File: src/rtl/game_datapath.sv
// game_datapath -- object-phase engine behind the game control FSM.
//
// Each accepted `start` runs one phase on the object chosen by `sel`
// (0 = wall, 1 = bird). A phase has five steps:
//   1. Erase the object's rectangle in the frame buffer.
//   2. Advance its physics for one step.
//   3. Redraw the rectangle.
//   4. Test for a collision.
//   5. Pulse `flag` for one cycle.
// Pixels go out one per cycle on the VGA adapter plot interface.
//
// Ports:
//   clk, resetn      clock; synchronous active-low reset
//   start, sel       phase request and object select (sampled together)
//   flap             player key, any pulse width; stays pending until a
//                    bird update consumes it
//   busy             high from the cycle after acceptance through DONE
//   flag             one-cycle phase-done pulse
//   collision        sticky collision level (cleared only by reset)
//   x, y, colour     pixel coordinate and colour, valid while plot = 1
//   plot             pixel write strobe
//   score            walls passed, saturating at 255
//
// Build option: WALL_ACCEL_EN
//   When defined, the wall moves 1 + score[4:3] pixels per phase.
//   Otherwise it moves 1 pixel per phase.
module game_datapath #(
    parameter int          SCREEN_W    = 160,
    parameter int          SCREEN_H    = 120,
    parameter int          BIRD_X      = 40,
    parameter int          BIRD_SIZE   = 4,
    parameter int          WALL_W      = 8,
    parameter int          GAP_H       = 32,
    parameter int          GRAVITY     = 1,
    parameter int          FLAP_V      = 4,
    parameter int          MAX_FALL    = 4,
    parameter logic [2:0]  BG_COLOUR   = 3'b000,
    parameter logic [2:0]  BIRD_COLOUR = 3'b110,
    parameter logic [2:0]  WALL_COLOUR = 3'b010
) (
    input  logic       clk,
    input  logic       resetn,
    input  logic       start,
    input  logic       sel,
    input  logic       flap,
    output logic       busy,
    output logic       flag,
    output logic       collision,
    output logic [7:0] x,
    output logic [6:0] y,
    output logic [2:0] colour,
    output logic       plot,
    output logic [7:0] score
);

    localparam int BIRD_MAX  = SCREEN_H - BIRD_SIZE;     // lowest legal bird_y
    localparam int GAP_RANGE = SCREEN_H - GAP_H;         // gap_y spans 0..GAP_RANGE-1
    localparam int BIRD_Y0   = (SCREEN_H - BIRD_SIZE) / 2;
    localparam int GAP_Y0    = (SCREEN_H - GAP_H) / 2;
    localparam int WALL_X0   = SCREEN_W - WALL_W;

    typedef enum logic [2:0] {
        S_IDLE, S_ERASE, S_UPDATE, S_DRAW, S_CHECK, S_DONE
    } state_t;

    state_t            state_q, state_d;
    logic              sel_q, sel_d;
    logic [7:0]        col_q, col_d;
    logic [6:0]        row_q, row_d;
    logic [6:0]        bird_y_q, bird_y_d;
    logic signed [4:0] vel_q, vel_d;
    logic [7:0]        wall_x_q, wall_x_d;
    logic [6:0]        gap_y_q, gap_y_d;
    logic [7:0]        score_q, score_d;
    logic              flap_pend_q, flap_pend_d;
    logic [7:0]        lfsr_q, lfsr_d;
    logic              collision_q, collision_d;
    logic [7:0]        x_q, x_d;
    logic [6:0]        y_q, y_d;
    logic [2:0]        colour_q, colour_d;
    logic              plot_q, plot_d;

    logic [7:0]        obj_w_m1;
    logic [6:0]        obj_h_m1;
    logic              last_px;
    logic signed [5:0] vel_sum;
    logic signed [4:0] vel_new;
    logic signed [8:0] y_sum;
    logic [7:0]        speed;
    logic [6:0]        gap_r, gap_new;
    logic              bird_edge, h_overlap, out_gap;
    logic [7:0]        base_x;
    logic [6:0]        base_y;
    logic              in_gap;

    always_comb begin
        state_d     = state_q;
        sel_d       = sel_q;
        col_d       = col_q;
        row_d       = row_q;
        bird_y_d    = bird_y_q;
        vel_d       = vel_q;
        wall_x_d    = wall_x_q;
        gap_y_d     = gap_y_q;
        score_d     = score_q;
        collision_d = collision_q;
        x_d         = x_q;
        y_d         = y_q;
        colour_d    = colour_q;
        plot_d      = 1'b0;
        lfsr_d      = {lfsr_q[6:0], lfsr_q[7] ^ lfsr_q[5] ^ lfsr_q[4] ^ lfsr_q[3]};
        // A flap arriving in the consume cycle survives because the
        // consume branch below re-ORs the live input.
        flap_pend_d = flap_pend_q | flap;

        obj_w_m1 = sel_q ? 8'(BIRD_SIZE - 1) : 8'(WALL_W - 1);
        obj_h_m1 = sel_q ? 7'(BIRD_SIZE - 1) : 7'(SCREEN_H - 1);
        last_px  = (col_q == obj_w_m1) && (row_q == obj_h_m1);

        // Bird physics: velocity first, then position clamped to the screen.
        vel_sum = $signed({vel_q[4], vel_q}) + $signed(6'(GRAVITY));
        if (flap_pend_q)
            vel_new = 5'(-FLAP_V);
        else if (vel_sum > $signed(6'(MAX_FALL)))
            vel_new = 5'(MAX_FALL);
        else
            vel_new = vel_sum[4:0];
        y_sum = $signed({2'b00, bird_y_q}) + $signed({{4{vel_new[4]}}, vel_new});

`ifdef WALL_ACCEL_EN
        speed = 8'd1 + {6'd0, score_q[4:3]};
`else
        speed = 8'd1;
`endif
        // Fold the 7-bit LFSR slice into the legal gap range.
        gap_r   = lfsr_q[6:0];
        gap_new = (gap_r >= 7'(GAP_RANGE)) ? gap_r - 7'(GAP_RANGE) : gap_r;

        bird_edge = (bird_y_q == 7'd0) || (bird_y_q == 7'(BIRD_MAX));
        h_overlap = ({1'b0, wall_x_q} < 9'(BIRD_X + BIRD_SIZE)) &&
                    (({1'b0, wall_x_q} + 9'(WALL_W)) > 9'(BIRD_X));
        out_gap   = (bird_y_q < gap_y_q) ||
                    (({1'b0, bird_y_q} + 8'(BIRD_SIZE)) > ({1'b0, gap_y_q} + 8'(GAP_H)));

        case (state_q)
            S_IDLE: begin
                if (start) begin
                    state_d = S_ERASE;
                    sel_d   = sel;
                    col_d   = 8'd0;
                    row_d   = 7'd0;
                end
            end
            S_ERASE, S_DRAW: begin
                if (last_px) begin
                    state_d = (state_q == S_ERASE) ? S_UPDATE : S_CHECK;
                end else if (col_q == obj_w_m1) begin
                    col_d = 8'd0;
                    row_d = row_q + 7'd1;
                end else begin
                    col_d = col_q + 8'd1;
                end
            end
            S_UPDATE: begin
                state_d = S_DRAW;
                col_d   = 8'd0;
                row_d   = 7'd0;
                // After a collision the scene freezes; only the scans continue.
                if (!collision_q) begin
                    if (sel_q) begin
                        vel_d = vel_new;
                        if (flap_pend_q)
                            flap_pend_d = flap;
                        if (y_sum[8])
                            bird_y_d = 7'd0;
                        else if (y_sum > $signed(9'(BIRD_MAX)))
                            bird_y_d = 7'(BIRD_MAX);
                        else
                            bird_y_d = y_sum[6:0];
                    end else if (wall_x_q < speed) begin
                        wall_x_d = 8'(WALL_X0);
                        gap_y_d  = gap_new;
                        score_d  = (score_q == 8'hFF) ? score_q : score_q + 8'd1;
                    end else begin
                        wall_x_d = wall_x_q - speed;
                    end
                end
            end
            S_CHECK: begin
                state_d = S_DONE;
                if (bird_edge || (h_overlap && out_gap))
                    collision_d = 1'b1;
            end
            S_DONE:  state_d = S_IDLE;
            default: state_d = S_IDLE;
        endcase

        // Pixel outputs are computed from the next-cycle scan position, so
        // they are registered in step with the state they belong to. Using
        // the _d geometry lets DRAW see the position just written by UPDATE.
        base_x = sel_d ? 8'(BIRD_X) : wall_x_d;
        base_y = sel_d ? bird_y_d : 7'd0;
        in_gap = !sel_d && (row_d >= gap_y_d) &&
                 ({1'b0, row_d} < ({1'b0, gap_y_d} + 8'(GAP_H)));
        if (state_d == S_ERASE || state_d == S_DRAW) begin
            x_d      = base_x + col_d;
            y_d      = base_y + row_d;
            colour_d = (state_d == S_ERASE) ? BG_COLOUR :
                       (sel_d ? BIRD_COLOUR : WALL_COLOUR);
            // Gap rows still take their scan cycle but write nothing.
            plot_d   = !in_gap;
        end
    end

    always_ff @(posedge clk) begin
        if (!resetn) begin
            state_q     <= S_IDLE;
            sel_q       <= 1'b0;
            col_q       <= 8'd0;
            row_q       <= 7'd0;
            bird_y_q    <= 7'(BIRD_Y0);
            vel_q       <= 5'sd0;
            wall_x_q    <= 8'(WALL_X0);
            gap_y_q     <= 7'(GAP_Y0);
            score_q     <= 8'd0;
            flap_pend_q <= 1'b0;
            lfsr_q      <= 8'hA5;
            collision_q <= 1'b0;
            x_q         <= 8'd0;
            y_q         <= 7'd0;
            colour_q    <= 3'd0;
            plot_q      <= 1'b0;
        end else begin
            state_q     <= state_d;
            sel_q       <= sel_d;
            col_q       <= col_d;
            row_q       <= row_d;
            bird_y_q    <= bird_y_d;
            vel_q       <= vel_d;
            wall_x_q    <= wall_x_d;
            gap_y_q     <= gap_y_d;
            score_q     <= score_d;
            flap_pend_q <= flap_pend_d;
            lfsr_q      <= lfsr_d;
            collision_q <= collision_d;
            x_q         <= x_d;
            y_q         <= y_d;
            colour_q    <= colour_d;
            plot_q      <= plot_d;
        end
    end

    assign busy      = (state_q != S_IDLE);
    assign flag      = (state_q == S_DONE);
    assign collision = collision_q;
    assign x         = x_q;
    assign y         = y_q;
    assign colour    = colour_q;
    assign plot      = plot_q;
    assign score     = score_q;

endmodule

File: config.mk
export PLATFORM = ihp-sg13g2
export DESIGN_NAME = game_datapath
export DESIGN_NICKNAME = d
export VERILOG_FILES = /design/src/rtl/game_datapath.sv
export SDC_FILE = /design/constraint.sdc
export NUM_CORES = 1
export LEC_CHECK = 0
export BUFFER_PORTS_ARGS = -buffer_cell sg13g2_buf_2
export CAP_MARGIN = 0
export CELL_PAD_IN_SITES_DETAIL_PLACEMENT = 1
export CELL_PAD_IN_SITES_GLOBAL_PLACEMENT = 1
export CORE_MARGIN = 30
export CORE_UTILIZATION = 53
export DETAILED_ROUTE_END_ITERATION = 12
export PLACE_DENSITY = 0.94
export SKIP_CTS_REPAIR_TIMING = 1
export SLEW_MARGIN = 5
export SYNTH_ARGS = -nofsm -noshare
export SYNTH_HDL_FRONTEND = slang
export SYNTH_SLANG_ARGS = --single-unit
File: constraint.sdc
create_clock -name clk -period 6.71 [get_ports clk]
set_input_delay 1.0065 -clock clk [delete_from_list [all_inputs] [get_ports clk]]
set_output_delay 1.0065 -clock clk [all_outputs]
set_load 0.005 [all_outputs]
File: ihp-sg13g2_excerpts/config.mk
# From ihp-sg13g2/config.mk (excerpt)
# A value set with ?= is a default, which the design's own settings replace.
export DONT_USE_CELLS += \
sg13g2_lgcp_1 \
sg13g2_sighold \
sg13g2_slgcp_1 \
sg13g2_dfrbp_2
export IO_PLACER_V ?= Metal2
export IO_PLACER_H ?= Metal3
export MIN_ROUTING_LAYER    ?= Metal2
export MAX_ROUTING_LAYER    ?= Metal5
File: ihp-sg13g2_excerpts/tech.lef
# From ihp-sg13g2/lef/sg13g2_tech.lef (excerpt)
LAYER Metal1
  TYPE ROUTING ;
  DIRECTION HORIZONTAL ;
  PITCH 0.42 ;
  WIDTH 0.16 ;
END Metal1
LAYER Metal2
  TYPE ROUTING ;
  DIRECTION VERTICAL ;
  PITCH 0.48 ;
  WIDTH 0.20 ;
END Metal2
LAYER Metal3
  TYPE ROUTING ;
  DIRECTION HORIZONTAL ;
  PITCH 0.42 ;
  WIDTH 0.20 ;
END Metal3
LAYER Metal4
  TYPE ROUTING ;
  DIRECTION VERTICAL ;
  PITCH 0.48 ;
  WIDTH 0.20 ;
END Metal4
LAYER Metal5
  TYPE ROUTING ;
  DIRECTION HORIZONTAL ;
  PITCH 0.42 ;
  WIDTH 0.20 ;
END Metal5
# From ihp-sg13g2/lef/sg13g2_stdcell.lef (excerpt)
SITE CoreSite
  CLASS CORE ;
  SIZE 0.48 BY 3.78 ;
END CoreSite
File: ihp-sg13g2_excerpts/setRC.tcl
# From ihp-sg13g2/setRC.tcl (excerpt)
# kohm/um and pF/um, for estimates until the routed wires are extracted.
set_layer_rc -layer Metal2 -resistance 2.53519E-03 -capacitance 1.69121E-04
set_layer_rc -layer Metal3 -resistance 1.54329E-03 -capacitance 1.82832E-04
set_layer_rc -layer Metal4 -resistance 6.31424E-04 -capacitance 1.66454E-04
set_layer_rc -layer Metal5 -resistance 6.84051E-04 -capacitance 8.57431E-05
set_wire_rc -signal -resistance 2.07259E-03 -capacitance 1.73072E-04
set_wire_rc -clock -resistance 2.48603E-03 -capacitance 1.44812E-04
File: ihp-sg13g2_excerpts/cells.lib
/* Excerpt of the cell library that the flow read, with its values unchanged. It holds, for a
   selection of cell families, the type with the most total area after synthesis of run 1. Some
   cells of the worst setup path after synthesis of run 1 are included. Some of that path's arcs
   have their delay table, with only the index points near the path's slews and loads. Of an arc's
   conditions, only those that set its delay on the path are kept. Further tables are examples, with
   their first few index points only. Everything else is left out. */
/* ihp-sg13g2/lib/sg13g2_stdcell_typ_1p20V_25C.lib */
library (sg13g2_stdcell_typ_1p20V_25C) {
  delay_model : table_lookup;
  capacitive_load_unit (1,pf);
  leakage_power_unit : "1pW";
  time_unit : "1ns";
  voltage_unit : "1V";
  nom_temperature : 25;
  nom_voltage : 1.2;
  operating_conditions (sg13g2_stdcell_typ_1p20V_25C) {
    process : 1;
    temperature : 25;
    voltage : 1.2;
  }
  power_lut_template (POWER_7x7ds1) {
    variable_1 : input_transition_time;
    variable_2 : total_output_net_capacitance;
  }
  lu_table_template (TIMING_DELAY_7x7ds1) {
    variable_1 : input_net_transition;
    variable_2 : total_output_net_capacitance;
  }
  power_lut_template (passive_POWER_7x1ds1) {
    variable_1 : input_transition_time;
  }
  cell (sg13g2_a21o_1) {
    area : 12.7008;
    pin (X) {
      direction : "output";
      function : "((A1*A2)+B1)";
      max_capacitance : 0.3;
      timing () {
        related_pin : "A2";
        timing_sense : positive_unate;
        timing_type : combinational;
        when : "!B1";
        cell_rise (TIMING_DELAY_7x7ds1) {
          index_1 ("0.0966, 0.174");
          index_2 ("0.001, 0.0234, 0.039");
          values ( \
            "0.117911, 0.188922, 0.232824", \
            "0.142171, 0.214277, 0.258252" \
          );
        }
      }
    }
    pin (A1) {
      direction : "input";
      capacitance : 0.00271758;
      rise_capacitance : 0.00270998;
      fall_capacitance : 0.00272519;
    }
    pin (A2) {
      direction : "input";
      capacitance : 0.00280734;
      rise_capacitance : 0.00285139;
      fall_capacitance : 0.00276328;
    }
    pin (B1) {
      direction : "input";
      capacitance : 0.00263163;
      rise_capacitance : 0.00269596;
      fall_capacitance : 0.00256731;
    }
  }
  cell (sg13g2_and2_1) {
    area : 9.072;
    pin (X) {
      direction : "output";
      function : "(A*B)";
      max_capacitance : 0.3;
      timing () {
        related_pin : "B";
        timing_sense : positive_unate;
        timing_type : combinational;
        cell_fall (TIMING_DELAY_7x7ds1) {
          index_1 ("0.0186, 0.0966");
          index_2 ("0.001, 0.0234");
          values ( \
            "0.0614448, 0.117965", \
            "0.0973659, 0.155017" \
          );
        }
      }
    }
    pin (A) {
      direction : "input";
      capacitance : 0.00254256;
      rise_capacitance : 0.00254437;
      fall_capacitance : 0.00254074;
    }
    pin (B) {
      direction : "input";
      capacitance : 0.00253612;
      rise_capacitance : 0.0025895;
      fall_capacitance : 0.00248274;
    }
  }
  cell (sg13g2_dfrbpq_1) {
    area : 48.9888;
    cell_leakage_power : 510.516;
    pin (Q) {
      direction : "output";
      function : "IQ";
      max_capacitance : 0.3;
    }
    pin (CLK) {
      direction : "input";
      capacitance : 0.00276968;
      rise_capacitance : 0.00296935;
      fall_capacitance : 0.00253673;
      internal_power () {
        rise_power (passive_POWER_7x1ds1) {
          index_1 ("0.0186, 0.0966");
          values ( \
            "0.0110468, 0.0106605" \
          );
        }
      }
    }
    pin (D) {
      direction : "input";
      capacitance : 0.00141962;
      rise_capacitance : 0.00140953;
      fall_capacitance : 0.00142972;
    }
    pin (RESET_B) {
      direction : "input";
      capacitance : 0.00508666;
      rise_capacitance : 0.00509659;
      fall_capacitance : 0.00507838;
    }
    ff (IQ,IQN) {
      clear : "RESET_B'";
      clocked_on : "CLK";
      next_state : "D";
    }
  }
  cell (sg13g2_nand2_1) {
    area : 7.2576;
    cell_leakage_power : 81.2456;
    pin (Y) {
      direction : "output";
      function : "!(A*B)";
      max_capacitance : 0.3;
      timing () {
        related_pin : "B";
        timing_sense : negative_unate;
        timing_type : combinational;
        cell_fall (TIMING_DELAY_7x7ds1) {
          index_1 ("0.0966, 0.174, 0.3294");
          index_2 ("0.001, 0.0234");
          values ( \
            "0.0596944, 0.16506", \
            "0.0739712, 0.196359", \
            "0.0923331, 0.247586" \
          );
        }
      }
    }
    pin (A) {
      direction : "input";
      capacitance : 0.00288593;
      rise_capacitance : 0.00292764;
      fall_capacitance : 0.00284422;
    }
    pin (B) {
      direction : "input";
      capacitance : 0.00297812;
      rise_capacitance : 0.00309603;
      fall_capacitance : 0.0028602;
    }
  }
  cell (sg13g2_nor2_1) {
    area : 7.2576;
    cell_leakage_power : 82.9235;
    pin (Y) {
      direction : "output";
      function : "!(A+B)";
      max_capacitance : 0.3;
      internal_power () {
        related_pin : "B";
        rise_power (POWER_7x7ds1) {
          index_1 ("0.0186, 0.0966");
          index_2 ("0.001, 0.0234");
          values ( \
            "0.00214703, 0.00254861", \
            "0.00206685, 0.00230515" \
          );
        }
      }
    }
    pin (A) {
      direction : "input";
      capacitance : 0.00304068;
      rise_capacitance : 0.00301218;
      fall_capacitance : 0.00306918;
    }
    pin (B) {
      direction : "input";
      capacitance : 0.00291906;
      rise_capacitance : 0.00299277;
      fall_capacitance : 0.00284534;
    }
  }
  cell (sg13g2_o21ai_1) {
    area : 9.072;
    cell_leakage_power : 126.64;
    pin (Y) {
      direction : "output";
      function : "!((A1+A2)*B1)";
      max_capacitance : 0.3;
      timing () {
        related_pin : "A2";
        timing_sense : negative_unate;
        timing_type : combinational;
        cell_fall (TIMING_DELAY_7x7ds1) {
          index_1 ("0.0966, 0.174, 0.3294");
          index_2 ("0.001, 0.0234");
          values ( \
            "0.0625656, 0.168741", \
            "0.0752713, 0.197652", \
            "0.0903018, 0.244209" \
          );
        }
      }
    }
    pin (A1) {
      direction : "input";
      capacitance : 0.00337155;
      rise_capacitance : 0.00346418;
      fall_capacitance : 0.00327892;
    }
    pin (A2) {
      direction : "input";
      capacitance : 0.0033406;
      rise_capacitance : 0.00352754;
      fall_capacitance : 0.00315366;
    }
    pin (B1) {
      direction : "input";
      capacitance : 0.00320963;
      rise_capacitance : 0.00329962;
      fall_capacitance : 0.00311964;
    }
  }
}
# After elaboration in Yosys (flattened, before gate mapping)

Cells that the tools add are included.
W data, S select, Z words.

Word-level logic and storage cells: 116
Bits in registers: 83
Output and inout port bits: 30

Order comparisons: 10
Bitwise logic cells: 7
Add/sub/neg operators: 13
Eq/ne operators: 11
Multiplexer cells: 40
Reduce and logical (&&, ||, !) cells: 19

Operators by type and width:

| cell                  | number |
|---|---|
| $mux W7               | 15 |
| $mux W8               | 8 |
| $pmux W8 S3           | 1 |
| $pmux W7 S3           | 1 |
| $mux W3               | 6 |
| $add A7 B6 Y8 const B | 2 |
| $add A8 B1 Y8 const B | 2 |
| $pmux W3 S4           | 1 |
| $mux W5               | 2 |
| $add A8 B4 Y9 const B | 1 |
| $add A8 B5 Y9         | 1 |
| $eq A3 B2 Y1 const B  | 3 |
| $gt A9 B6 Y1 const B  | 1 |
| $gt A9 B8 Y1 const B  | 1 |
| $add A7 B3 Y8 const B | 1 |
| $add A8 B8 Y8         | 1 |
| $eq A8 B3 Y1          | 1 |
| $eq A8 B8 Y1 const B  | 1 |
| $gt A8 B8 Y1          | 1 |
| $lt A7 B8 Y1          | 1 |
| $lt A8 B1 Y1 const B  | 1 |
| $lt A8 B6 Y1 const B  | 1 |
| $sub A8 B1 Y8 const B | 1 |
| $add A7 B1 Y7 const B | 1 |
| other kinds (25)      | 45 |

# Longest topological paths before layout

Gate-level depths: netlist of run 1.

Depth after elaboration: 13
Gate-level depth with buffers: 18

# Worst setup path before layout of run 1

Ideal clock, no wire load.

Kind: input port to flip-flop
From: input start
To: register x_q[7] (netlist: x[7])
Buffers on the path: 1
Arrival time: 2,596 ps
Stages on the path: 15
Slack: 3,997 ps
Required time: 6,593 ps
Cells stage by stage: nor3_1 > nor2_1 > buf_1 > o21ai_1 > a22oi_1 > a221oi_1 > o21ai_1 > a21oi_1 > nand2_1 > a21o_1 > a21oi_1 > a21o_1 > a21o_1 > nand3_1 > and2_1

Longest elaborated chain between the ends: 4
Elaborated cells between the ends (all ways): 11
Those cells by class: 1 x add/sub; 2 x eq/ne; 7 x mux; 1 x reduce/logical

Ends and longest elaborated chain:

| what                                                       | line     | source |
|---|---|---|
| start: declaration                                         | 43       | `input logic start,` |
| $mux W1 / $mux W3 (equally long branches)                  | 147      | `if (start) begin` |
| $mux W1 / $pmux W3 S4 (equally long branches)              | 145      | `case (state_q)` |
| $mux W8, or another cell as far along                      | 201      | `base_x = sel_d ? 8'(BIRD_X) : wall_x_d;` |
| $add A8 B8 Y8 / $logic_or A1 B1 Y1 (equally long branches) | 206, 205 |  |
| end signal: assignment                                     | 229      | `x_q <= 8'd0;` |
| end signal: assignment                                     | 246      | `x_q <= x_d;` |
| end: declaration                                           | 78       | `logic [7:0] x_q, x_d;` |

Parallel ways exist; a longest one is shown, timed or not.
A chain may end at the register's enable or synchronous reset.

# Worst setup path after layout of run 1

From: register bird_y_q[0]
To: register y_q[6] (netlist: y[6])

Longest elaborated chain between the ends: 9

Ends and longest elaborated chain:

| what                     | line | source |
|---|---|---|
| start: declaration       | 70   | `logic [6:0] bird_y_q, bird_y_d;` |
| start signal: assignment | 221  | `bird_y_q <= 7'(BIRD_Y0);` |
| start signal: assignment | 238  | `bird_y_q <= bird_y_d;` |
| $add A8 B5 Y9            | 128  | `y_sum = $signed({2'b00, bird_y_q}) + $signed({{4{vel_new[4]}}, vel_new});` |
| $gt A9 B8 Y1             | 176  | `else if (y_sum > $signed(9'(BIRD_MAX)))` |
| $mux W7                  | 176  |  |
| $mux W7                  | 174  | `if (y_sum[8])` |
| $mux W7                  | 170  | `if (sel_q) begin` |
| $mux W7                  | 169  | `if (!collision_q) begin` |
| $mux W7 *                | 145  |  |
| $mux W7 *                | 202  | `base_y = sel_d ? bird_y_d : 7'd0;` |
| $add A7 B7 Y7 *          | 207  | `y_d = base_y + row_d;` |
| end signal: assignment   | 247  | `y_q <= y_d;` |
| end: declaration         | 79   | `logic [6:0] y_q, y_d;` |

Every way passes the cells marked *; elsewhere a longest branch is shown, timed or not.

# Cells and area after synthesis of run 1, for the excerpt's cell types

Instances and area:

| library cell     | number | total area (um^2) |
|---|---|---|
| dfrbpq_1         | 82     | 4,017.1 |
| nor2_1           | 102    | 740.3 |
| o21ai_1          | 78     | 707.6 |
| nand2_1          | 86     | 624.2 |
| and2_1           | 39     | 353.8 |
| a21o_1           | 21     | 266.7 |
| other types (34) | 381    | 4,168.8 |
| total            | 789    | 10,878.4 |

# Cell delays on the worst setup path before layout of run 1

Ideal clock, no wire load.

Kind: input port to flip-flop
Input arrival: 1.0065 ns

Arcs:

| library cell | timing arc | edges        | slew at the input (ns) | load capacitance (pF) | cell delay (ns) | output arrival (ns) |
|---|---|---|---|---|---|---|
| nor3_1       | C -> Y     | fall -> rise | 0.0000                 | 0.0053                | 0.0878          | 1.0943 |
| nor2_1       | B -> Y     | rise -> fall | 0.1090                 | 0.0022                | 0.0494          | 1.1437 |
| buf_1        | A -> X     | fall -> fall | 0.0377                 | 0.0300                | 0.1312          | 1.2749 |
| o21ai_1      | B1 -> Y    | fall -> rise | 0.0997                 | 0.0032                | 0.0600          | 1.3349 |
| a22oi_1      | B1 -> Y    | rise -> fall | 0.0733                 | 0.0137                | 0.1148          | 1.4497 |
| a221oi_1     | A2 -> Y    | fall -> rise | 0.1366                 | 0.0095                | 0.2366          | 1.6863 |
| o21ai_1      | A2 -> Y    | rise -> fall | 0.1897                 | 0.0030                | 0.0882          | 1.7746 |
| a21oi_1      | A1 -> Y    | fall -> rise | 0.0502                 | 0.0123                | 0.1250          | 1.8996 |
| nand2_1      | B -> Y     | rise -> fall | 0.1309                 | 0.0077                | 0.0999          | 1.9995 |
| a21o_1       | A2 -> X    | fall -> fall | 0.0673                 | 0.0030                | 0.1260          | 2.1255 |
| a21oi_1      | A1 -> Y    | fall -> rise | 0.0290                 | 0.0085                | 0.0948          | 2.2203 |
| a21o_1       | A2 -> X    | rise -> rise | 0.0994                 | 0.0116                | 0.1526          | 2.3728 |
| a21o_1       | B1 -> X    | rise -> rise | 0.0622                 | 0.0031                | 0.0782          | 2.4511 |
| nand3_1      | B -> Y     | rise -> fall | 0.0294                 | 0.0025                | 0.0660          | 2.5170 |
| and2_1       | B -> X     | fall -> fall | 0.0548                 | 0.0014                | 0.0792          | 2.5962 |

Arrival time: 2.5962 ns
Required time: 6.5929 ns
Slack: 3.9966 ns

==> summary by stage, run 1 <==
Outcome
The run finished, with violations left. The final reports fail on fanout limit.

Pwr
The internal power of the cells is 0.00105 W. In this run the power density over the cells is ~100 mW/mm^2. The switching power as a share of total power is 17.5%.

The leakage power total is 434 nW. For this design the total switching power over the nets is 0.000223 W. The sequential cell fraction of total power is a little over half.

Across the VDD grid, the largest voltage drop is between 0.0015 and 0.002 V. Of the total power, combinational logic draws 5.5%. The clock network power share is between 40% and 50%.

Drt
Dividing the detail-routed wire length by the instance count gives between 20 and 30 microns. The detailed router finished its first iteration with 348 violations. The routed layout has just under 6000 vias.

The Metal2 wire length is roughly 15000 microns. The routed design uses about 9000 microns of Metal3 wire. The remaining routing DRC violations is 0. In this run the remaining antenna-violating nets after routing total 0.

The Metal4 wirelength from detailed routing is ~1400 microns. The routed via count divided by cell count is approximately 6.4. Summed over all layers, the routed wires come to around 25000 microns.

The first-pass iteration count of the detailed router is 5.

Worst setup path
Data on the critical path is required at its endpoint by 6880 ps. The endpoint class of the critical path is a flip-flop. The largest driver fanout on the critical path is 8.

The critical path is of the flip-flop to flip-flop type. The count of cells along the worst register-to-register path is 16. The timing startpoint of the critical path is bird_y_q[0]. The worst setup path is launched from a flip-flop. The setup slack of the worst register-to-register path is around 3400 ps. For the worst setup path, the data arrival time is 3480 ps. The source of the worst register-to-register timing path is bird_y_q[0].

In this run the critical register-to-register path is captured at y[6].

Global routing
Global routing used 8.07% of the available tracks across all layers. The initial antenna violation count is 0. The via count of the first global-routing pass is roughly 5900. The maximum number of pins on one net before global-route repair is 17. The first global-routing pass estimated a little under 40000 microns of wire.

The remaining global-route overflow is 0.

Floorplan
The floorplan has 37 rows. The full die area is about 0.041 sq mm. The die extent in y is between 200 and 250 microns.

The floorplan step set the die width to ~200 microns. During tapcell insertion the tool placed 0 well taps. The initial core utilization is approximately 55%.

In this run the count of I/O pins placed on the die edge is 35. The total area inside the core boundary comes to around 0.020 sq mm.

Logic synthesis
The area fraction of the dominant cell type after synthesis is 36.9%. Counting flops and latches in the post-synthesis netlist gives between 80 and 90. After synthesis, flip-flops and latches occupy roughly 37% of the total area. The area of the mapped netlist is ~0.011 sq mm. In the synthesized netlist the dominant register cell turns out to be sg13g2_dfrbpq_1. The count of synthesis-stage warnings from yosys is 1. By area the synthesized netlist is led by sg13g2_dfrbpq_1 (37%), sg13g2_nor2_1 (6.8%), sg13g2_o21ai_1 (6.5%).

Summed over all instances, the cell type with the most area after synthesis is sg13g2_dfrbpq_1. Counting every instance in the synthesized netlist gives around 800. By count the netlist is led by sg13g2_nor2_1 (102), sg13g2_nand2_1 (86), sg13g2_dfrbpq_1 (82). The number of different library cells in the post-synthesis netlist is 40.

The mean instance size in the synthesized netlist is about 14 sq um. In the post-synthesis netlist, the cell with the most instances is sg13g2_nor2_1.

Final layout
Across the whole layout, storage elements account for between 0.004 and 0.005 sq mm. The multi-input combinational cells in the finished layout cover a total of ~0.006 sq mm. Cells with a size suffix above 1 make up approximately 7.1% of the layout.

The number of fill cells is about 1400. The layout overhead on the synthesized area is 12.1%. At the end of the flow the core is filled with cells to 61.2%.

The final net count is roughly 910. The number of antenna diodes is 0.

STA
Setup repair after global routing left no endpoint under its margin. For the pin with the worst max-slew slack, the measured transition is about 450 ps. The worst-case clock skew is between 3 and 4 ps. The max-fanout violation count is 1.

For the final routed database, the setup TNS stands at 0 ps. The worst path needs ~3300 ps of the cycle, external delays included. The setup-violating endpoint count in the final report is 0. The count of pins over their slew limit was 0.

Measured against its own limit, the worst slew margin works out to between 80% and 90%. The final count of hold timing violations is 0. Derived from the worst setup path, the maximum achievable clock frequency is roughly 300 MHz. In the finished design, the share of the clock period the worst path needs comes to 49.5%.

Placement
Routability-driven placement finished with a final weighted congestion of 0.479. Detailed placement ended at an HPWL of about 19000 microns. The total of buffers placed on input and output ports is 33.

Clocking
The clock passes through at most 2 buffers. The later pin in the worst-skew pair is clocked with a latency of 300 ps. The tree built by TritonCTS fans out to just over 80 sinks. The buffer cell driving the clock tree root is sg13g2_buf_8. TritonCTS built the clock tree.

The clock slew seen by the registers of the worst setup and hold paths is roughly 30 ps. In this run the number of H-tree levels came out at 4. In this run, CTS created clock tree buffers numbering 17.

Worst hold path
The worst hold path terminates at lfsr_q[1]. The class of the tightest hold or removal check is flip-flop to flip-flop. Counting instances, the worst hold path has a depth of 1.

The beginning of the worst hold path is lfsr_q[0].

Flow run
The count of maximum capacitance violations is 0.
## critical path: stages, from the launching register on
cell and delay (ps):
sg13g2_dfrbpq_1 200, sg13g2_buf_1 170, sg13g2_inv_1 110, sg13g2_a221oi_1 310, sg13g2_a22oi_1 220, sg13g2_or3_2 220
sg13g2_a22oi_1 250, sg13g2_mux2_2 260, sg13g2_or4_2 230, sg13g2_o21ai_1 180, sg13g2_a21oi_1 170, sg13g2_nor3_1 200
sg13g2_nor4_2 90, sg13g2_a221oi_1 210, sg13g2_a221oi_1 160, sg13g2_xnor2_1 120, sg13g2_o21ai_1 90
## power groups by stage
stage | combinational (W) | clock (W) | sequential (W)
2_1_floorplan | 0.0000517 | 0 | 0.000672
4_1_cts | 0.0000683 | 0.000540 | 0.000669
3_3_place_gp | 0.0000639 | 0 | 0.000674
6_report | 0.0000694 | 0.000534 | 0.000669
5_1_grt | 0.0000780 | 0.000562 | 0.000669
3_5_place_dp | 0.0000670 | 0 | 0.000675
## routing by layer
layer   GRT usage (%)  part of all wire (%)
Metal5              0                  0.19
Metal4          0.379                   5.5
Metal2           23.1                    59
Metal3           10.2                    35
## cell families (layout without fill, tap and decap cells)
group	Yosys count	after routing	synth area share, %
AND/OR/NAND/NOR	373	373	29.5
buffers and inverters	82	131	7.64
XOR/XNOR	48	48	6.40
AO/OA/AOI/OAI	193	193	17.9
flip-flops	82	82	36.9
other	2	83	0.133
multiplexers	9	9	1.53
## state kept, by name, indices dropped and copies added, names as in the netlist, 3 cells and up
register	count
state_q	3
gap_y_q	7
row_q	7
col_q	8
bird_y_q	7
vel_q	5
y	7
x	8
lfsr_q	8
wall_x_q	8
score	8
## worst max path at each step
stage / slack [ps] / end / depth (start not counted)
2_1_floorplan: 4000 / x[7] / 15
3_3_place_gp: 3630 / x[6] / 15
3_5_place_dp: 3400 / x[6] / 15
4_1_cts: 3400 / y[6] / 16
5_1_grt: 3090 / y[6] / 16
6_report: 3390 / y[6] / 16
## through the flow
step	hold WS (ps)	power (W)	setup slack [ps]	instances	instance area [sq um]
floorplan	255	0.000724	4000	870	11500
global placement	272	0.000738	3630	888	11400
detailed placement	279	0.000742	3400	888	11400
CTS	287	0.00128	3400	919	12200
global route	286	0.00131	3090	919	12200
finish	289	0.00127	3390	919	12200
## area by class of cell
| type | count | share of cell area [%] |
|---|---|---|
| inverters | 28 | 1.28 |
| clock inverters | 14 | 0.625 |
| repair buffers | 72 | 4.77 |
| multi-input cells | 623 | 49.3 |
| flip-flops and latches | 82 | 32.9 |
| tie cells | 83 | 4.94 |
| clock buffers | 17 | 6.14 |
## placed cells by master (no fill, tap or decap), drive strengths merged, types with 3 or more instances in the layout
cell | synthesis | routed
nor2 | 102 | 102
buf | 54 | 89
nand2 | 86 | 86
dfrbpq | 82 | 82
tiehi | 1 | 82
o21ai | 78 | 78
a21oi | 63 | 63
inv | 28 | 42
and2 | 39 | 39
xnor2 | 36 | 36
nor3 | 27 | 27
nand2b | 24 | 24
nand3 | 22 | 22
a21o | 21 | 21
a22oi | 19 | 19
nor2b | 18 | 18
nor4 | 13 | 13
xor2 | 12 | 12
a221oi | 12 | 12
or2 | 11 | 11
nand4 | 9 | 9
mux2 | 9 | 9
and3 | 8 | 8
or3 | 5 | 5
nand3b | 4 | 4
or4 | 3 | 3
No activity file was read; power rests on OpenSTA's default activity.
==> inputs of run 2 (changes only) <==
Settings changed: ABC_AREA set to 1, CORE_UTILIZATION 53 to 43, PLACE_DENSITY 0.94 to 0.84.
Clock period 6.71 ns to 3 ns, I/O delays scaled along.
==> summary by stage, run 2 <==
STA
Setup violations remaining at the end of the flow were counted as 0. The max-fanout violation count was 1. The remaining max-slew budget at the tightest pin is between 80% and 90%. The count of pins over their slew limit was 0. The slew at the pin closest to its max-slew limit is 302 ps. Static timing analysis puts the maximum clock frequency at around 360 MHz. The worst path needs about 2800 ps of the cycle, external delays included.

The final count of hold timing violations came to 0. The final worst setup slack is 216 ps. The worst-case clock skew is between 10 and 15 ps. The fraction of the cycle the final worst path needs is approximately 93%.

Logic synthesis
Counting every instance in the synthesized netlist gives just over 700. In this run, distinct cell masters in the synthesized netlist total 28. The mean instance size in the synthesized netlist is ~13 sq um. Counting instances in the post-synthesis netlist gives the leading cell types as sg13g2_inv_1 (110), sg13g2_nand2_1 (101), sg13g2_nor2_1 (87). Summed over all instances, the cell type with the most area after synthesis is sg13g2_dfrbpq_1. The most used flip-flop cell after synthesis is sg13g2_dfrbpq_1. The area fraction of the dominant cell type after synthesis is about 43%. After synthesis, the cell types taking the most area are sg13g2_dfrbpq_1 (43%), sg13g2_nand2_1 (7.8%), sg13g2_nor2_1 (6.7%). The mapped netlist covers ~0.0094 sq mm. The register bit total from synthesis is slightly above 80.

The share of the Yosys chip area taken by registers is ~43%. The most numerous cell in the Yosys netlist is sg13g2_inv_1. The count of synthesis-stage warnings from yosys is 1.

Floorplan
The die is 208 microns tall. The initial core utilization is between 40% and 50%. The floorplan has 38 rows. The total number of tap cells is 0. The horizontal extent of the die is just over 200 microns. The core region is between 0.02 and 0.025 sq mm.

The full die area is approximately 0.043 sq mm. The I/O pin count is 35.

Drt
The pre-antenna-repair detailed-routing pass consisted of 4 iterations. After detailed routing, the average wire length per cell comes to 23.9 microns. The remaining routing DRC violations is 0. The Metal2 wire length is between 10000 and 15000 microns. Summed over all layers, the routed wires come to around 21000 microns. The routed via count divided by cell count is roughly 5.6. The Metal4 wirelength from detailed routing is between 700 and 800 microns. The detail route stage leaves a number of antenna-violating nets equal to 0.

The length of routed Metal3 wiring is just under 8000 microns. After the first detailed-routing iteration, the DRC count stood at around 240. Summing over every cut layer, the via total after detailed routing is 4972.

Clocking
The buffer cell driving the clock tree root is sg13g2_buf_8. Counting the buffers created by CTS gives 17. No sink is reached through more buffers than the 2 on the longest clock path. The tree built by TritonCTS fans out to 82 sinks. TritonCTS built the clock tree.

In this run the number of H-tree levels came out at 4. The latest clock arrival within the worst-skew pair is ~300 ps. After clock tree synthesis, the clock-pin slew on the worst setup and hold paths is roughly 30 ps.

Pwr
Cell internal power was estimated by the tool at around 0.0024 W. For this design the ratio of total power to cell area is approximately 250 mW/mm^2. Summed over all nets, the switching power comes to 0.000489 W. The fraction of power consumed by combinational cells is 5.6%.

The share of total power dissipated in sequential elements is 53.0%. For this design the static power due to leakage is about 570 nW. The largest voltage drop on the vdd net is around 0.0057 V.

The clock network power share is roughly 41%. Net switching is between 10% and 20% of the power.

Global routing
Entering global routing, the biggest net connects 17 pins. The via count of the first global-routing pass came to 5028. The total global-route track usage is under 10%. The remaining global-route overflow is 0. The wire length of the first global-routing pass is around 33000 microns. The initial antenna violation count is 0.

Final layout
The most common cell after layout, fill and taps aside is sg13g2_inv_1. In the final layout, the share of cells above drive strength 1 is under 10%. The end-of-flow core utilization is between 50 and 60%. The number of fill cells is about 1600. After the last flow step, the layout net total stands at a little under 900. The number of antenna diodes is 0.

From synthesis to final layout, the design area changed by 19.6%. The top cell types in the final layout, fill and taps aside, are sg13g2_inv_1 (124), sg13g2_nand2_1 (101), sg13g2_nor2_1 (87).

Worst setup path
In this run the worst path has a maximum fanout of 5. The largest stage delay on the critical path is 240 ps. The worst setup path is captured at a flip-flop.

The critical path is of the flip-flop to flip-flop type. The data required time at the worst endpoint is between 3000 and 4000 ps. Counting cells, the worst reg-to-reg path comes to 27. The endpoint of the worst-slack reg-to-reg timing path is y[6]. The most prevalent standard cell on the critical path is sg13g2_nand2_2. At the worst endpoint, the arrival time is approximately 3000 ps. STA classifies the critical path startpoint as a flip-flop.

The worst register-to-register path begins at vel_q[0]. The highest-delay cell along the critical path is sg13g2_dfrbpq_1. The setup slack of the worst register-to-register path is 220 ps. The critical path capture point is y[6].

In this run the worst setup path begins at vel_q[0].

Placement
The weighted congestion at the end of routability-driven global placement is just under 0.5. The total of buffers placed on input and output ports is 33. Before CTS, the worst setup slack after placement is roughly 190 ps. Summed over all nets, the half-perimeter wirelength after detailed placement is ~17000 microns.

Worst hold path
The worst hold path passes through 2 cells. In this run the most critical hold path is launched from lfsr_q[0]. The class of the tightest hold or removal check is flip-flop to flip-flop.

Outcome
The final reports fail on fanout limit. The flow ran to the end, but the final reports show violations.

Flow run
The count of maximum capacitance violations is 0.
[run 2: cell type report]
cell class / count / area, sq um / area share [%]
tie: 83 / 602 / 5.38
timing repair buffer: 67 / 546 / 4.88
clock inverter: 14 / 76.2 / 0.680
clock buffer: 17 / 749 / 6.69
sequential: 82 / 4020 / 35.9
multi-input combinational: 508 / 4590 / 41.0
inverter: 112 / 613 / 5.48
[run 2: through the flow]
step / hold WS (ps) / area [sq um] / power (W) / TNS [ps] / instances
final: 281 / 11200 / 0.00285 / 0 / 883
after global routing: 297 / 11200 / 0.00294 / -35.6 / 883
after CTS: 282 / 11200 / 0.00288 / 0 / 878
after detailed placement: 274 / 10300 / 0.00168 / 0 / 847
after global placement: 263 / 10300 / 0.00168 / 0 / 847
after floorplan: 248 / 9950 / 0.00162 / 0 / 802
[run 2: worst min-delay path by stage]
stage	slack, ps	to
after global placement	260	lfsr_q[3]
after CTS	280	lfsr_q[1]
after detailed placement	270	lfsr_q[1]
after floorplan	250	lfsr_q[1]
after global routing	300	lfsr_q[1]
final	280	lfsr_q[1]
[run 2: layer usage]
metal,vias to the layer above,GRT usage (%),share of wire (%)
Metal4,0,0,3.3
Metal1,2632,-,-
Metal3,112,9.10,37
Metal2,2228,18.6,60
Metal5,-,0,0
[run 2: kinds of logic (layout without fill, tap and decap cells)]
kind of cell           after synthesis  count (layout)  synth area share, %
buffers and inverters              129             210                 7.87
AO/OA/AOI/OAI                      148             148                 14.9
other                                2              83                0.155
flip-flops                          82              82                 42.9
XOR/XNOR                            37              37                 5.74
AND/OR/NAND/NOR                    323             323                 28.5
[run 2: power by group through the flow]
stage	Sequential [W]	Clock (W)	Combinational, W
after floorplan	0.00152	0	0.000101
after global placement	0.00152	0	0.000153
after detailed placement	0.00152	0	0.000159
after CTS	0.00151	0.00121	0.000160
after global routing	0.00151	0.00124	0.000182
final	0.00151	0.00118	0.000161
[run 2: worst max-delay path: cells and delay by family (launching register included)]
family	cells	cell delay, ps
XOR/XNOR	1	150
buffers and inverters	2	150
flip-flops	1	240
AO/OA/AOI/OAI	2	280
AND/OR/NAND/NOR	22	1830
==> inputs of run 3 (changes only) <==
Settings changed: ABC_AREA 1 to not set, CORE_UTILIZATION 43 to 44, PLACE_DENSITY 0.84 to 0.83.
==> summary by stage, run 3 (synthesized netlist as in run 1, its figures left out) <==
Final layout
The layout overhead on the synthesized area is 13.1%. At the end of the flow the core is filled with cells to around half. Leaving out fill and tap cells, the most frequent cell in the layout is sg13g2_nor2_1. At the end of the flow, the number of nets in the layout was approximately 930.

In the final layout, the share of cells above drive strength 1 is 7.29%. The layout has ~1800 filler cells. The number of antenna diodes is 0.

In the layout the commonest cells are sg13g2_nor2_1 (102), sg13g2_nand2_1 (86), sg13g2_tiehi (82). The sequential standard cell area is about 0.004 sq mm. The multi-input gate area in the final layout is 0.00602 sq mm. After routing the design area is around 0.012 sq mm. Excluding fillers, the count of instances in the completed layout stands at between 900 and 1000.

Worst setup path
STA classifies the critical path endpoint as a flip-flop. STA puts the critical path data arrival time at around 3000 ps. The setup path with the least slack is of type flip-flop to flip-flop.

The startpoint identified for the worst register-to-register timing path is vel_q[0]. For the worst setup path, the data required time is between 3000 and 4000 ps. Traced cell by cell, the critical path runs through o21ai_1, a221oi_1, buf_2, a22oi_1, or3_2, a22oi_1, mux2_2, nor4_2, a22oi_1, o21ai_1, a21oi_2, nor4_1, a21o_1, a221oi_1, xnor2_1, o21ai_1. The startpoint type of the worst setup path is a flip-flop.

In this design, the stage delay of the slowest critical-path cell is ~230 ps. The buffer and inverter count on the worst path is 1. The critical path's top delay family is compound AO/OA/AOI/OAI gates. The critical path starts at vel_q[0].

The highest-delay cell along the critical path is sg13g2_nor4_2. Of all nets on the critical path, the largest fanout is 8.

STA
The total negative slack is 0 ps. The max-fanout violation count came to 1. Subtracting the final worst setup slack from the clock period gives approximately 2800 ps. For this run, the top clock speed supported by timing is between 300 and 400 MHz. Of the available clock period, the critical path in the final layout requires 93.8%. The count of pins over their slew limit came to 0.

The remaining max-slew budget at the tightest pin is 84.3%. For the pin with the worst max-slew slack, the measured transition is ~390 ps. Setup violations remaining at the end of the flow were counted as 0.

The clock arrives with 11.2 ps of skew. The final count of hold timing violations is 0.

Clocking
TritonCTS created 17 clock buffers. Clock-pin slew was measured on the worst setup and hold paths at roughly 30 ps. The TritonCTS clock tree is done.

The number of levels the H-tree was split into is 4. The tree is rooted in a sg13g2_buf_8. The later pin in the worst-skew pair is clocked with a latency of a little over 300 ps. The worst-case clock buffer depth is 2. The number of sinks on the clock net is 82.

Worst hold path
The class of the tightest hold or removal check is flip-flop to flip-flop. In this run the most critical hold path is launched from lfsr_q[0].

Global routing
The maximum number of pins on one net before global-route repair is 17. The initial antenna violation count is 0. Global routing used between 6 and 7% of the available tracks across all layers. The via count of the first global-routing pass came to 5802.

The remaining global-route overflow is 0. The wire length of the first global-routing pass is 36700 microns.

Drt
The post-detailed-routing wire length is approximately 23000 microns. The remaining routing DRC violations is 0. The routed layout has between 5000 and 6000 vias.

After detailed routing, the average wire length per cell comes to 24.7 microns. The first TritonRoute pass finished after 4 iterations. The number of DRC markers after the initial detailed-route iteration is about 280. The remaining antenna violation count after routing is 0. The routed via count divided by cell count is between 5 and 6.

Pwr
IR analysis of the VDD net gives a maximum drop of 0.00755 V. The power per unit of standard cell area is about 230 mW/mm^2. The design draws 0.00284 W. The leakage power total is ~710 nW.

Floorplan
The full die area is about 0.047 sq mm. In this run the count of I/O pins placed on the die edge is 35. The initial core utilization is between 40% and 50%. During tapcell insertion the tool placed 0 well taps. The die extent in y is ~220 microns. The floorplan step defined a core boundary enclosing 0.0243 sq mm.

The horizontal extent of the die is between 200 and 250 microns. The number of core rows is ~40.

Placement
Buffers placed on the I/O ports in this run total 33. The congestion estimate from routability-driven global placement came to ~0.48. Including well taps, the total number of placed cells is roughly 890.

Once placement finished, the instance area stood at roughly 0.011 sq mm. Summed over all nets, the half-perimeter wirelength after detailed placement is around 18000 microns.

Outcome
The run finished, with violations left. The checks that failed: fanout limit.

Flow run
Across the run, the number of max-cap violations was 0.
run 3: per-layer routing:
metal   GRT usage, %  share of wire (%)  vias to the layer above  wire [microns]
Metal4         0.146                3.3                        0             773
Metal1             -                  -                     2943               -
Metal5             0                  0                        -               0
Metal3          9.34                 39                      121            9060
Metal2          17.5                 57                     2519           13200
run 3: cell type report:
class,count,area share [%]
clock buffer,17,6.09
clock inverter,14,0.619
inverter,28,1.27
multi-input combinational,623,48.9
sequential,82,32.7
tie,83,4.89
timing repair buffer,86,5.59
run 3: worst reg2reg max path, delay by kind of cell (launching register included):
kind	cells	stage delay, ps
AND/OR/NAND/NOR	3	640
buffers and inverters	1	150
flip-flops	1	220
multiplexers	1	220
XOR/XNOR	1	110
AO/OA/AOI/OAI	10	1340
run 3: final timing paths:
check	cells past startpoint	slack, ps	to
setup / recovery	16	190	y[6]
hold reg to reg	1	280	lfsr_q[1]
setup reg to reg	16	190	y[6]
hold / removal	1	280	lfsr_q[1]
run 3: report_power, final:
| group | total [W] | switching [W] | internal, W |
|---|---|---|---|
| clock network | 0.00119 | 0.000379 | 0.000812 |
| registers | 0.00150 | 0.0000119 | 0.00148 |
| logic | 0.000152 | 0.0000989 | 0.0000533 |
| total | 0.00284 | 0.000490 | 0.00235 |
run 3: stage by stage:
step	worst slack (ps)	hold WS (ps)
after floorplan	410	255
after global routing	-32.5	284
after detailed placement	187	273
final	187	279
after CTS	158	281
after global placement	295	271
